`src/rtl/vga_pkg.sv`:
```
// Shared types and constants for the VGA line-buffer path.
package vga_pkg;

  localparam int LINE_PIXELS  = 481;
  localparam int VISIBLE_ROWS = 480;
  localparam int ROW_CYCLES   = 640;
  localparam int FRAME_PIXELS = 307200;
  localparam int ADDR_W       = 9;
  localparam int SYNC_ROW     = 478;

  typedef logic [23:0] pixel_t;

  typedef enum logic [1:0] {
    ST_IDLE    = 2'd0,
    ST_PREFILL = 2'd1,
    ST_FILL    = 2'd2,
    ST_WAIT    = 2'd3
  } sched_state_t;

  // Row arithmetic modulo the frame height; row and step are both below rows.
  function automatic logic [ADDR_W-1:0] row_wrap_add(
    input logic [ADDR_W-1:0] row,
    input logic [ADDR_W-1:0] step,
    input logic [ADDR_W:0]   rows
  );
    logic [ADDR_W:0] sum;
    sum = {1'b0, row} + {1'b0, step};
    if (sum >= rows) begin
      sum = sum - rows;
    end else begin
      sum = sum;
    end
    return sum[ADDR_W-1:0];
  endfunction

endpackage

```
`src/rtl/vga_fill_counter.sv`:
```
// Beat counter for line-buffer addressing: clear wins over increment,
// and the count wraps to zero after the final beat of a line.
module vga_fill_counter #(
  parameter int W   = 9,
  parameter int MAX = 481
) (
  input  logic         clk,
  input  logic         rst,
  input  logic         i_clr,
  input  logic         i_inc,
  output logic [W-1:0] o_count,
  output logic         o_last
);

  localparam logic [W-1:0] L_LAST = W'(MAX - 1);
  localparam logic [W-1:0] L_ONE  = W'(1);

  logic [W-1:0] r_count;

  // Advance on each accepted beat; restart at zero on clear or after the last beat.
  always_ff @(posedge clk or posedge rst) begin
    if (rst) begin
      r_count <= '0;
    end else if (i_clr) begin
      r_count <= '0;
    end else if (i_inc) begin
      if (r_count == L_LAST) begin
        r_count <= '0;
      end else begin
        r_count <= r_count + L_ONE;
      end
    end
  end

  assign o_count = r_count;
  assign o_last  = (r_count == L_LAST);

endmodule

```
`src/rtl/vga_line_scheduler.sv`:
```
// Ping-pong line-buffer scheduler: requests rows from the pixel source,
// writes them into the idle bank, swaps banks on next_row and flags
// fill underruns and frame-sync errors.
module vga_line_scheduler #(
  parameter int LINE_PIXELS  = vga_pkg::LINE_PIXELS,
  parameter int VISIBLE_ROWS = vga_pkg::VISIBLE_ROWS,
  parameter int ADDR_W       = vga_pkg::ADDR_W,
  parameter int SYNC_ROW     = vga_pkg::SYNC_ROW
) (
  input  logic              clock_vga,
  input  logic              reset,
  input  logic              enable,
  input  logic              next_row,
  input  logic              next_screen,
  output logic              row_req,
  output logic [ADDR_W-1:0] row_idx,
  input  logic              pix_valid,
  input  logic [23:0]       pix_data,
  output logic              pix_ready,
  output logic              wr_en,
  output logic              wr_bank,
  output logic [ADDR_W-1:0] wr_addr,
  output logic [23:0]       wr_data,
  output logic              rd_bank,
  output logic              start,
  output logic              underrun,
  output logic              sync_err,
  output logic [15:0]       frame_count
);

  import vga_pkg::*;

  localparam logic [ADDR_W:0]   L_ROWS = (ADDR_W + 1)'(VISIBLE_ROWS);
  localparam logic [ADDR_W-1:0] L_SYNC = ADDR_W'(SYNC_ROW);
  localparam logic [ADDR_W-1:0] L_ONE  = ADDR_W'(1);
  localparam logic [ADDR_W-1:0] L_TWO  = ADDR_W'(2);

  sched_state_t      r_state;
  logic              r_row_req;
  logic [ADDR_W-1:0] r_row_idx;
  logic              r_pix_ready;
  logic              r_wr_en;
  logic              r_wr_bank;
  logic [ADDR_W-1:0] r_wr_addr;
  pixel_t            r_wr_data;
  logic              r_rd_bank;
  logic              r_start;
  logic              r_underrun;
  logic              r_sync_err;
  logic [15:0]       r_frame_count;
  logic [ADDR_W-1:0] r_disp_row;
  // Last beat of the current row was accepted; its write is on the bus now,
  // and the row is treated as complete from the next cycle on.
  logic              r_last_pend;

  logic              w_swap;
  logic              w_xfer;
  logic              w_cnt_clr;
  logic [ADDR_W-1:0] w_beat;
  logic              w_beat_last;

  // A swap only happens once the display is running; a beat arriving in the
  // swap cycle belongs to the aborted row and is discarded.
  assign w_swap    = next_row & ((r_state == ST_FILL) | (r_state == ST_WAIT));
  assign w_xfer    = pix_valid & r_pix_ready & ~w_swap;
  assign w_cnt_clr = ((r_state == ST_IDLE) & enable) | w_swap |
                     ((r_state == ST_PREFILL) & r_last_pend);

  vga_fill_counter #(
    .W   (ADDR_W),
    .MAX (LINE_PIXELS)
  ) u_fill_counter (
    .clk     (clock_vga),
    .rst     (reset),
    .i_clr   (w_cnt_clr),
    .i_inc   (w_xfer),
    .o_count (w_beat),
    .o_last  (w_beat_last)
  );

  // Scheduler state machine with all outputs registered.
  always_ff @(posedge clock_vga or posedge reset) begin
    if (reset) begin
      r_state       <= ST_IDLE;
      r_row_req     <= 1'b0;
      r_row_idx     <= '0;
      r_pix_ready   <= 1'b0;
      r_wr_en       <= 1'b0;
      r_wr_bank     <= 1'b0;
      r_wr_addr     <= '0;
      r_wr_data     <= 24'h000000;
      r_rd_bank     <= 1'b0;
      r_start       <= 1'b0;
      r_underrun    <= 1'b0;
      r_sync_err    <= 1'b0;
      r_frame_count <= 16'h0000;
      r_disp_row    <= '0;
      r_last_pend   <= 1'b0;
    end else begin
      r_row_req <= 1'b0;
      r_wr_en   <= 1'b0;

      if (w_xfer) begin
        r_wr_en   <= 1'b1;
        r_wr_addr <= w_beat;
        r_wr_data <= pix_data;
        if (w_beat_last) begin
          r_last_pend <= 1'b1;
          r_pix_ready <= 1'b0;
        end
      end

      case (r_state)
        ST_IDLE: begin
          if (enable) begin
            r_row_req   <= 1'b1;
            r_row_idx   <= '0;
            r_wr_bank   <= 1'b0;
            r_pix_ready <= 1'b1;
            r_state     <= ST_PREFILL;
          end
        end
        ST_PREFILL: begin
          if (r_last_pend) begin
            r_last_pend <= 1'b0;
            r_start     <= 1'b1;
            r_row_req   <= 1'b1;
            r_row_idx   <= L_ONE;
            r_wr_bank   <= 1'b1;
            r_pix_ready <= 1'b1;
            r_state     <= ST_FILL;
          end
        end
        ST_FILL: begin
          if (r_last_pend) begin
            r_last_pend <= 1'b0;
            r_state     <= ST_WAIT;
          end
        end
        ST_WAIT: begin
          r_pix_ready <= 1'b0;
        end
        default: begin
          r_state <= ST_IDLE;
        end
      endcase

      // Bank swap overrides whatever the fill path decided this cycle.
      if (w_swap) begin
        if ((r_state == ST_FILL) && !r_last_pend) begin
          r_underrun <= 1'b1;
        end
        r_rd_bank   <= ~r_rd_bank;
        r_wr_bank   <= r_rd_bank;
        r_row_idx   <= row_wrap_add(r_disp_row, L_TWO, L_ROWS);
        r_disp_row  <= row_wrap_add(r_disp_row, L_ONE, L_ROWS);
        r_row_req   <= 1'b1;
        r_last_pend <= 1'b0;
        r_pix_ready <= 1'b1;
        r_state     <= ST_FILL;
      end

      // Frame accounting uses the display row before any same-cycle swap.
      if (next_screen) begin
        r_frame_count <= r_frame_count + 16'd1;
        if (r_disp_row != L_SYNC) begin
          r_sync_err <= 1'b1;
        end
      end
    end
  end

  assign row_req     = r_row_req;
  assign row_idx     = r_row_idx;
  assign pix_ready   = r_pix_ready;
  assign wr_en       = r_wr_en;
  assign wr_bank     = r_wr_bank;
  assign wr_addr     = r_wr_addr;
  assign wr_data     = r_wr_data;
  assign rd_bank     = r_rd_bank;
  assign start       = r_start;
  assign underrun    = r_underrun;
  assign sync_err    = r_sync_err;
  assign frame_count = r_frame_count;

endmodule

```
`config.mk`:
```
export PLATFORM = ihp-sg13g2
export DESIGN_NAME = vga_line_scheduler
export DESIGN_NICKNAME = d
export VERILOG_FILES = /design/src/rtl/vga_pkg.sv /design/src/rtl/vga_fill_counter.sv /design/src/rtl/vga_line_scheduler.sv
export SDC_FILE = /design/constraint.sdc
export NUM_CORES = 1
export LEC_CHECK = 0
export ABC_CLOCK_PERIOD_IN_PS = 3000
export BUFFER_PORTS_ARGS = -buffer_cell sg13g2_buf_2
export CORE_ASPECT_RATIO = 1.5
export CORE_MARGIN = 24
export CORE_UTILIZATION = 54
export CTS_CLUSTER_DIAMETER = 30
export DETAILED_ROUTE_END_ITERATION = 12
export PLACE_DENSITY = 0.79
export SLEW_MARGIN = 20
export SYNTH_ARGS = -nofsm -noshare
export SYNTH_HDL_FRONTEND = slang
export SYNTH_SLANG_ARGS = --single-unit
```
`constraint.sdc`:
```
create_clock -name clock_vga -period 3 [get_ports clock_vga]
set_input_delay 0.6 -clock clock_vga [delete_from_list [all_inputs] [get_ports clock_vga]]
set_output_delay 0.6 -clock clock_vga [all_outputs]
set_load 0.005 [all_outputs]
```
# Word-level counts from Yosys, hierarchy flattened
# Cells that the tools add are included.
[word_totals] wordCells=88 regBits=87 mem_bits_ro=0 ramBits=0 inputBits=30 latch_bits=0 output_inout_bits=66 n_memories=0
[classes] shift=0 order_cmp=2 n_div=0 n_bitwise=10 n_reduce_logical=12 addsub=6 eq_ne=8 n_mul=0 n_mux=34
[op_table] operator="$mux 9" n=8
[op_table] operator="$ge 10x9->1 const B" n=2
[op_table] operator="$pmux 9 s2" n=1
[op_table] operator="$sub 9x9->9 const B" n=2
[op_table] operator="$mux 1" n=17
[op_table] operator="$add 16x1->16 const B" n=1
[op_table] operator="$add 9x1->10 const B" n=1
[op_table] operator="$add 9x2->10 const B" n=1
[op_table] operator="$add 9x1->9 const B" n=1
[op_table] operator="$eq 9x9->1 const B" n=1
[op_table] operator="$ne 3x3->1 const B" n=3
[op_table] operator="$ne 9x9->1 const B" n=1
[op_table] operator="$mux 2" n=4
[op_table] operator="$pmux 2 s3" n=1
[op_table] operator="$reduce_and 2->1" n=3
[op_table] operator="$and 1x1->1" n=5
[op_table] operator="$eq 2x2->1 const B" n=2
[op_table] operator="$pmux 1 s2" n=2
[op_table] operator="$reduce_and 4->1" n=1
[op_table] operator="$reduce_bool 4->1" n=1
[op_table] operator="$or 1x1->1" n=3
[op_table] operator="$pmux 1 s3" n=1
[op_table] operator="$reduce_and 3->1" n=1
[op_table] operator="$reduce_bool 3->1" n=1
[op_table] operator="other kinds (7)" n=8

# Logic depth before layout (Yosys ltp)
# Gate-level depths: netlist of run 1.
[depth] depth_word=9 mapped_depth=6 ltp_nobuf=5

# Modules after synthesis
# A second synthesis of run 1 with hierarchy kept.
[hier_totals] hier_cells=313 area_unflattened_um2=6776.7
[modules_own_cells] module="vga_line_scheduler" instances=1 area_each_um2=5962.0 cells_per_inst=267 seq_area_each_um2=3821.1
[modules_own_cells] module="vga_fill_counter" instances=1 area_each_um2=814.7 cells_per_inst=46 seq_area_each_um2=440.9

# Least setup slack after synthesis of run 1
# Ideal clock, no wire load.
[synth_timing] kind="input -> register" from="input port pix_valid" to="register r_wr_addr[3] (netlist: wr_addr[3])" t_required_ns=2.878 setup_ns=0.122 arrival_ns=1.265 n_path_buf=2 slack_ns=1.613 stages=6 cell_sequence="and2_1 buf_2 nand2_2 inv_2 buf_2 mux2_1"
[synth_via] elab_chain_len=2
[synth_lines] item="start: declaration" line_no="vga_line_scheduler.sv:17" text="input logic pix_valid,"
[synth_lines] item="$and 1x1->1 (2 in series)" line_no="vga_line_scheduler.sv:65" text="assign w_xfer = pix_valid & r_pix_ready & ~w_swap;"
[synth_lines] item="end signal: assignment" line_no="vga_line_scheduler.sv:105" text="r_wr_addr <= w_beat;"
[synth_lines] item="end: declaration" line_no="vga_line_scheduler.sv:44" text="logic [ADDR_W-1:0] r_wr_addr;"
# Every way passes these cells.
# A chain may end at the register's enable or synchronous reset.

# Final worst setup path of run 1
[layout_timing] from="input port pix_valid" to="register r_wr_data[2] (netlist: wr_data[2])"
[layout_via] elab_chain_len=2
[layout_lines] item="$and 1x1->1 (2 in series)" line_no="vga_line_scheduler.sv:65"
[layout_lines] item="end signal: assignment" line_no="vga_line_scheduler.sv:106" text="r_wr_data <= pix_data;"
[layout_lines] item="end: declaration" line_no="vga_line_scheduler.sv:45" text="pixel_t r_wr_data;"
# Every way passes these cells.

==> results of run 1 <==
## layout make-up
| class | instances | area, um2 | area share |
|---|---|---|---|
| Timing Repair Buffer | 123 | 1070 | 0.128 |
| Clock inverter | 9 | 49.0 | 0.00590 |
| Multi-Input combinational cell | 214 | 2440 | 0.294 |
| Sequential cell | 87 | 4260 | 0.513 |
| Clock buffer | 17 | 392 | 0.0472 |
| Inverter | 17 | 94.3 | 0.0114 |
## power by group
group | internal, mW | total [mW] | switching (mW)
Combinational | 0.334 | 0.607 | 0.272
Sequential | 2.01 | 2.18 | 0.174
Clock | 0.411 | 0.699 | 0.288
## per-stage QoR
step | utilization | hold WS (ns)
floorplan | - | 0.268
global placement | 0.627 | 0.271
detailed placement | 0.627 | 0.277
CTS | 0.662 | 0.289
global route | 0.662 | 0.298
finish | 0.662 | 0.285
## per-layer routing
metal	GRT usage	wire (um)	vias to the layer above
Metal5	0	0	-
Metal2	0.197	7560	1345
Metal3	0.0976	5160	61
Metal4	0.000902	337	0
Metal1	-	-	1483
## registers in the layout (all words and copies together) (netlist names)
signal / cells
sync_err: 1
wr_data: 24
start: 1
row_idx: 9
u_fill_counter.o_count: 9
pix_ready: 1
r_state: 2
rd_bank: 1
r_last_pend: 1
frame_count: 16
r_disp_row: 9
wr_addr: 9
row_req: 1
wr_en: 1
wr_bank: 1
underrun: 1
## logic make-up (layout without fill, tap and decap cells)
logic type,count (synthesis),count (layout),share of synthesized area
AOI/OAI and AO/OA,53,53,0.0761
xor gates and xnor gates,32,32,0.0672
and+or+nand+nor,98,98,0.128
muxes,31,31,0.0813
buffers and inverters,32,166,0.0310
DFF,87,87,0.616
## worst paths after layout
| kind | startpoint | end | slack, ns |
|---|---|---|---|
| worst max-delay path | pix_valid | wr_data[2] | 1.39 |
| worst min-delay path | sync_err | sync_err | 0.28 |
| worst max register to register | r_state[1] | wr_data[2] | 1.48 |
| worst min register to register | sync_err | sync_err | 0.28 |
| max in group asynchronous | reset | wr_data[15] | 1.77 |
| min in group asynchronous | reset | r_disp_row[7] | 0.57 |
## cells in the final DEF (no fill, tap or decap), types with 2 or more instances in the layout
cell type	netlist	final
nand2_1	25	25
a21oi_1	17	17
nor2_1	14	14
and4_1	3	3
nand4_1	10	10
a22oi_1	2	2
nor3_1	8	8
buf_1	9	28
nor2b_1	2	2
dfrbpq_1	87	87
buf_8	0	16
nor4_1	2	2
a221oi_1	3	3
nand3_1	16	16
mux2_1	31	31
o21ai_1	24	24
or2_1	2	2
xnor2_1	20	20
inv_1	16	25
xor2_1	12	12
and3_1	4	4
and2_1	6	6
a21o_1	7	7
buf_2	6	95
## synth_stat cells (all sizes together)
master and instances:
and4 3, a221oi 3, a21oi 17, nor4 2
nand3 16, xnor2 20, inv 17, mux2 31
or2 2, or3 1, nand4 10, dfrbpq 87
a22oi 2, a21o 7, nand2 26, and2 6
nor2 15, nand3b 1, nor3 8, o21ai 24
and3 4, xor2 12, buf 15, nor2b 2
nand2b 1, or4 1
==> flow_summary.yaml, run 1 <==
run_status:
  status: "finished with violations"
  violations: "max-fanout violations"
floorplanning:
  design.portCount: 96
  n_tap_cell: 0
  core_area_mm2: 0.0125
  start_util: 0.552
  std_cell_rows: 36
  die_y_um: 187
  die_w_um: 140
  dieArea_mm2: 0.0262
sta:
  rsz0062_at_grt: "no"
  fmax_ghz: 0.621
  min_period_ns: 1.61
  tightest_slew_ns: 0.402
  setup_viol: 0
  fin_crit_sh: 0.536
  drv_slew: 0
  drv_fanout: 1
  relSlewSlack: 0.840
  tns_ns: 0
  worst_slack_ns: 1.39
  finalClockSkew_ns: 0.00285
  finalHoldViolCount: 0
worst_setup_path:
  r2r_cells: 7
  critPathTopFamily: "buffers and inverters"
  crit_buf_inv: 5
  cp_slowest_cell: "buf_1"
  path_max_fanout: 7
  crit_top_cell: "buf_1"
  crit_type: "in -> reg"
  cpPeakStageDelay_ns: 0.21
  crit_chain: "buf_2, and2_1, nand2_2, inv_2, buf_1, buf_1, buf_1, mux2_1"
  arrival_ns: 1.82
  critPathLaunchType: "input pin"
  critical_path_required_ns: 3.21
  cp-end-kind: "flop"
  cp.depth: 8
route:
  via_count: 2889
  drt_wl_total_um: 13100
  drt_iter0_drc: 177
  wl_per_cell_um: 27.9
  first_pass_iters: 4
  drtAntennaViolNets: 0
  via_per_inst: 6.19
  post-route-drc-count: 0
cells_and_area:
  syn_to_final_growth_pct: 20.0
  final.fill_count: 597
  nNetsFinal: 490
  drive_gt1_frac: 0.246
  diodes: 0
  finalInstanceArea_mm2: 0.00830
  final_cells: 467
global_route:
  grt_pass1_vias: 2932
  grt-ovfl-total: 0
  grt_antenna_before_repair: 0
  grt_usage: 0.0705
  grt_pass1_wl_um: 20200
  grt_max_degree: 17
yosys:
  postSynthAreaPerCell_um2: 20.8
  synth_cells: 333
  synth_area_leaders: "dfrbpq_1 (62%), mux2_1 (8.1%), xnor2_1 (4.2%)"
  yosysSeqAreaShare: 0.616
  yosysTopAreaCellShare: 0.616
  ys.warnings.count: 1
  syn_nets: 363
  syn_area_mm2: 0.00692
  synth_top_area_cell: "dfrbpq_1"
  ys_types: 30
  synth-seq-cells: 87
clock_network:
  root_buffer: "buf_4"
  clock_sinks: 87
  cts-htree-levels: 4
  cts_buffers: 17
  cts_setup_buffers: 0
  cts_tree: "done"
  post_cts_resized: 0
  cts_hold_buf: 0
  cts_max_path_buffers: 2
  clk_pin_slew_ns: 0.03
  clock_latency_ns: 0.33
hold_path:
  hold_path.class: "reg -> reg"
  holdPathStages: 1
power:
  finalPower_mw: 3.49
  p_per_area_mw_per_mm2: 420
  ir_drop_v: 0.00313
  leakage_nw: 318
placement:
  dpl_cell_area_mm2: 0.00786
  dp_cells: 441
  routabilityCongestion: 0.544
  place_ws_ns: 1.04
  io_buffers: 95
  hpwlAfterDp_um: 10300
flow_run:
  maxCapViolCount: 0
(Power assumes the default switching activity.)
==> inputs of run 2 (changes only) <==
ABC_AREA = 1   (was not set)
ABC_CLOCK_PERIOD_IN_PS = 1650   (was 3000)
CORE_UTILIZATION = 53   (was 54)
PLACE_DENSITY = 0.78   (was 0.79)
clock period = 1.65 ns   (was 3 ns; I/O delays follow)
==> run 2 against run 1 <==
Compared with the run above: the run still ends with max-fanout violations unresolved; worst hold slack got worse by 0.12 ns; setup slack lost 1.1 ns; sequential share of layout area rose by 0.30 points; non-clock buffer count is 5 higher; count of clock-buffer cells in the layout unchanged; total power is 47% higher; first-iteration DRC count shrank 34%; register-to-register slack worse by 1.2 ns; core utilization rose by 1.5 points; critical path type is now reg -> reg; largest cell class unchanged.
==> flow_summary.yaml, run 2 <==
floorplanning:
  die_w_um: 140
  dieArea_mm2: 0.0261
  start_util: 0.555
  die_y_um: 186
  n_tap_cell: 0
  core_area_mm2: 0.0122
  std_cell_rows: 35
  design.portCount: 96
sta:
  relSlewSlack: 0.900
  min_period_ns: 1.36
  finalHoldViolCount: 0
  rsz0062_at_grt: "no"
  fin_crit_sh: 0.825
  drv_fanout: 1
  hold_slack_ns: 0.164
  tns_ns: 0
  fmax_ghz: 0.734
  drv_slew: 0
  setup_viol: 0
  finalClockSkew_ns: 0.00788
  tightest_slew_ns: 0.251
clock_network:
  root_buffer: "buf_4"
  clk_pin_slew_ns: 0.04
  cts_setup_buffers: 0
  cts_max_path_buffers: 2
  cts_tree: "done"
  post_cts_resized: 0
  cts_buffers: 17
  cts_hold_buf: 0
  clock_sinks: 87
  clock_latency_ns: 0.34
  cts-htree-levels: 4
power:
  finalPower_mw: 5.13
  p_per_area_mw_per_mm2: 622
  ir_drop_v: 0.00725
  leakage_nw: 295
yosys:
  ys.warnings.count: 1
  yosysTopAreaCellShare: 0.630
  synth_top_area_cell: "dfrbpq_1"
  ys_types: 23
  syn_nets: 386
  synth-seq-cells: 87
  synth_area_leaders: "dfrbpq_1 (63%), mux2_1 (6.4%), nand2_1 (4.4%)"
  synthTopCellsByCount: "dfrbpq_1 (87), inv_1 (47), nand2_1 (41)"
  synth-main-ff-cell: "dfrbpq_1"
  synth_most_common_cell: "dfrbpq_1"
  yosysSeqAreaShare: 0.630
  synth_cells: 356
  syn_area_mm2: 0.00676
  postSynthAreaPerCell_um2: 19.0
worst_setup_path:
  cp_slowest_cell: "dfrbpq_1"
  crit_chain: "nand2_2, nor3_2, nand3_1, inv_1, nand3_1, nor2b_2, nor3_2, nor2b_1"
  arrival_ns: 1.58
  critPathLaunchType: "flop"
  path_max_fanout: 6
  startpoint: "r_disp_row[1]"
  crit_buf_inv: 1
  critPathTopFamily: "simple AND/OR/NAND/NOR gates"
  cp-end-kind: "flop"
  crit_type: "reg -> reg"
  critical_path_required_ns: 1.87
  rr_startpoint: "r_disp_row[1]"
  cpPeakStageDelay_ns: 0.22
global_route:
  grt_max_degree: 17
  grt_antenna_before_repair: 0
  grt_pass1_wl_um: 19400
  grt_pass1_vias: 2892
  grt_usage: 0.0674
  grt-ovfl-total: 0
cells_and_area:
  largest_reg_flops: 24
  final_common_cell: "buf_2"
  final_core_util: 0.677
  syn_to_final_growth_pct: 22.1
  diodes: 0
  drive_gt1_frac: 0.243
  final_cell_mix: "buf_2 (97), dfrbpq_1 (87), inv_1 (55)"
  nNetsFinal: 526
flow_run:
  maxCapViolCount: 0
placement:
  hpwlAfterDp_um: 10100
  io_buffers: 95
  routabilityCongestion: 0.583
route:
  via_per_inst: 5.60
  drt_wl_total_um: 12500
  post-route-drc-count: 0
  via_count: 2816
  wl_per_cell_um: 24.9
  drt_iter0_drc: 116
  first_pass_iters: 4
  drtAntennaViolNets: 0
hold_path:
  hp-start: "next_screen"
  hold_path.class: "in -> reg"
run_status:
  status: "finished with violations"
  violations: "max-fanout violations"
-- run 2: cell types whose count changed after synthesis, moves of 8 or more --
cell,before,now
nand2_1,25,41
o21ai_1,24,16
xnor2_1,20,12
nor2_1,14,37
a21oi_1,17,27
inv_1,16,47
-- run 2: worst paths after layout --
path | endpoint | slack [ns] | depth (start not counted)
worst max-delay path | r_disp_row[8] | 0.29 | 8
worst min-delay path | frame_count[0] | 0.16 | 2
worst max register to register | r_disp_row[8] | 0.29 | 8
worst min register to register | start | 0.28 | 1
max in group asynchronous | r_disp_row[4] | 0.88 | 4
min in group asynchronous | wr_data[9] | 0.26 | 2
-- run 2: layout make-up --
cell class	instances	area [um2]
Fill cell	600	3940
Clock inverter	9	49.0
Inverter	47	258
Multi-Input combinational cell	215	2190
Clock buffer	17	392
Timing Repair Buffer	128	1100
Sequential cell	87	4260
-- run 2: kinds of logic (layout without fill, tap and decap cells) --
logic type / count (synthesis) / count (layout) / synth area share
mux: 24 / 24 / 0.0644
buf+inv: 54 / 201 / 0.0462
compound gates: 49 / 49 / 0.0687
flops: 87 / 87 / 0.630
simple gates: 124 / 124 / 0.152
xor+xnor: 18 / 18 / 0.0386
-- run 2: power by group --
group | internal, mW | total, mW | switching, mW
Clock | 0.747 | 1.28 | 0.529
Sequential | 3.17 | 3.29 | 0.125
Combinational | 0.275 | 0.566 | 0.291
Total | 4.19 | 5.13 | 0.945
-- run 2: metrics by stage --
| stage | cell area [um2] | instances | setup slack, ns |
|---|---|---|---|
| floorplan | 6760 | 356 | 0.354 |
| global placement | 7810 | 477 | 0.230 |
| detailed placement | 7810 | 477 | 0.148 |
| CTS | 8250 | 503 | 0.301 |
| global route | 8250 | 503 | 0.122 |
| finish | 8250 | 503 | 0.289 |
-- run 2: routing by layer --
| metal | GRT usage | vias to the layer above | routed length (um) |
|---|---|---|---|
| Metal5 | 0 | - | 19 |
| Metal4 | 0 | 3 | 151 |
| Metal3 | 0.0956 | 45 | 5060 |
| Metal2 | 0.185 | 1258 | 7310 |
| Metal1 | - | 1510 | - |
==> inputs of run 3 (changes only) <==
ABC_CLOCK_PERIOD_IN_PS = 1400   (was 1650)
clock period = 1.4 ns   (was 1.65 ns; I/O delays follow)
==> run 3 against run 2 <==
Compared with the run above: the run still ends with max-fanout violations unresolved; via count up 3.4%; count of clock-buffer cells in the layout did not move; sequential share of layout area is 0.61 points lower; cell count increased by 2.4%; highest routed layer is now Metal4.
==> flow_summary.yaml, run 3 (synthesis results as in run 2) <==
worst_setup_path:
  path_max_fanout: 6
  critical_path_required_ns: 1.61
  cp-end-kind: "flop"
  critPathLaunchType: "flop"
  arrival_ns: 1.53
  worstReg2RegEnd: "r_disp_row[7]"
  reg2reg_slack_ns: 0.08
  r2r_cells: 8
  crit_type: "reg -> reg"
  rr_startpoint: "r_disp_row[1]"
route:
  first_pass_iters: 4
  wl_per_cell_um: 25.2
  via_per_inst: 5.66
  drtAntennaViolNets: 0
  metal3_length_um: 5110
  drt_wl_total_um: 13000
  wl_metal2_um: 7530
  drt_iter0_drc: 103
  highest_layer: "Metal4"
  route.metal4.wl_um: 333
  via_count: 2913
  post-route-drc-count: 0
cells_and_area:
  diodes: 0
  final_common_cell: "buf_2"
  nNetsFinal: 538
  finalInstanceArea_mm2: 0.00836
  largest_reg_flops: 24
  final_cells: 515
  multiInputGateArea_mm2: 0.00220
  drive_gt1_frac: 0.252
  syn_to_final_growth_pct: 23.6
  final.fill_count: 580
  ff_latch_area_mm2: 0.00427
  final_cell_mix: "buf_2 (101), dfrbpq_1 (85), inv_1 (55)"
floorplanning:
  die_w_um: 140
  design.portCount: 96
  dieArea_mm2: 0.0261
  n_tap_cell: 0
  core_area_mm2: 0.0122
  die_y_um: 186
  std_cell_rows: 35
  start_util: 0.555
sta:
  hold_slack_ns: 0.124
  finalHoldViolCount: 0
  setup_viol: 0
  fmax_ghz: 0.760
  tightest_slew_ns: 0.242
  tns_ns: 0
  fin_crit_sh: 0.940
  drv_fanout: 1
  relSlewSlack: 0.903
  worst_slack_ns: 0.0837
  min_period_ns: 1.32
  finalClockSkew_ns: 0.00387
  drv_slew: 0
power:
  p_comb_frac: 0.114
  seq_power_share: 0.639
  clkPwrFrac: 0.246
  leakage_nw: 292
  p_per_area_mw_per_mm2: 725
  p_int_mw: 4.94
  power_switching_share: 0.184
  ir_drop_v: 0.00929
  switchingPower_mw: 1.12
global_route:
  grt_pass1_wl_um: 19900
  grt_antenna_before_repair: 0
  grt-ovfl-total: 0
  grt_max_degree: 17
  grt_usage: 0.0698
  grt_pass1_vias: 2978
run_status:
  violations: "max-fanout violations"
  status: "finished with violations"
clock_network:
  cts_max_path_buffers: 2
  clock_sinks: 87
  clk_pin_slew_ns: 0.03
  cts_tree: "done"
  cts_buffers: 17
  clock_latency_ns: 0.33
  root_buffer: "buf_4"
  cts-htree-levels: 4
hold_path:
  holdPathStages: 2
  hp-start: "next_screen"
  hold_path.class: "in -> reg"
  whs_endpoint: "frame_count[0]"
placement:
  routabilityCongestion: 0.582
  io_buffers: 95
  hpwlAfterDp_um: 10400
  place_ws_ns: 0.0247
  dpl_cell_area_mm2: 0.00785
  dp_cells: 481
flow_run:
  maxCapViolCount: 0
==> run 3: changes by cell type in the layout (fill, tap and decap cells not counted), sizes merged <==
cell  change
buf      +12
==> run 3: layer usage <==
| metal | vias to the layer above | GRT usage |
|---|---|---|
| Metal2 | 1326 | 0.194 |
| Metal3 | 47 | 0.0973 |
| Metal1 | 1540 | - |
| Metal5 | - | 0 |
| Metal4 | 0 | 0.000360 |
==> run 3: power by group through the flow <==
stage / registers, mW / logic (mW) / clock network [mW]
global route: 3.90 / 0.772 / 1.64
floorplan: 3.89 / 0.335 / 0
detailed placement: 3.91 / 0.703 / 0
finish: 3.88 / 0.693 / 1.49
global placement: 3.91 / 0.679 / 0
CTS: 3.88 / 0.707 / 1.53
==> run 3: final cells by class <==
class | count | share of cell area
clock buffer | 17 | 0.0469
clock inverter | 9 | 0.00586
inverter | 47 | 0.0308
multi-input combinational | 215 | 0.263
sequential | 87 | 0.510
timing repair buffer | 140 | 0.143
==> run 3: how the worst max path moves through the flow <==
stage                           endpoint           from  depth (start not counted)  slack (ns)
after global routing       r_disp_row[6]  r_disp_row[1]                          8       -0.04
after floorplan           frame_count[0]          reset                          1        0.15
after global placement     r_disp_row[5]  r_disp_row[1]                          9        0.07
after detailed placement   r_disp_row[5]  r_disp_row[1]                          9        0.02
final                      r_disp_row[7]  r_disp_row[1]                          8        0.08
after CTS                  r_disp_row[5]  r_disp_row[1]                          9        0.01
==> run 3: repair_timing <==
action	in CTS	in global routing
setup buffers	0	8
resized for setup	0	4
setup endpoints to repair	0	8
hold buffers	0	0
==> run 3: worst max-delay path, cell delays in order (launching register included) <==
cell and delay (ns):
dfrbpq_2 0.20, nand2_2 0.08, nor3_2 0.20, xor2_1 0.21, nand2b_1 0.14, nor2_2 0.12
nor2b_2 0.08, nor3_2 0.13, nor2b_1 0.05
==> run 3: stage by stage <==
| stage | power [mW] | utilization |
|---|---|---|
| 3_3_place_gp | 4.58 | 0.644 |
| 2_1_floorplan | 4.22 | - |
| 4_1_cts | 6.11 | 0.680 |
| 6_report | 6.06 | 0.686 |
| 5_1_grt | 6.31 | 0.686 |
| 3_5_place_dp | 4.61 | 0.644 |
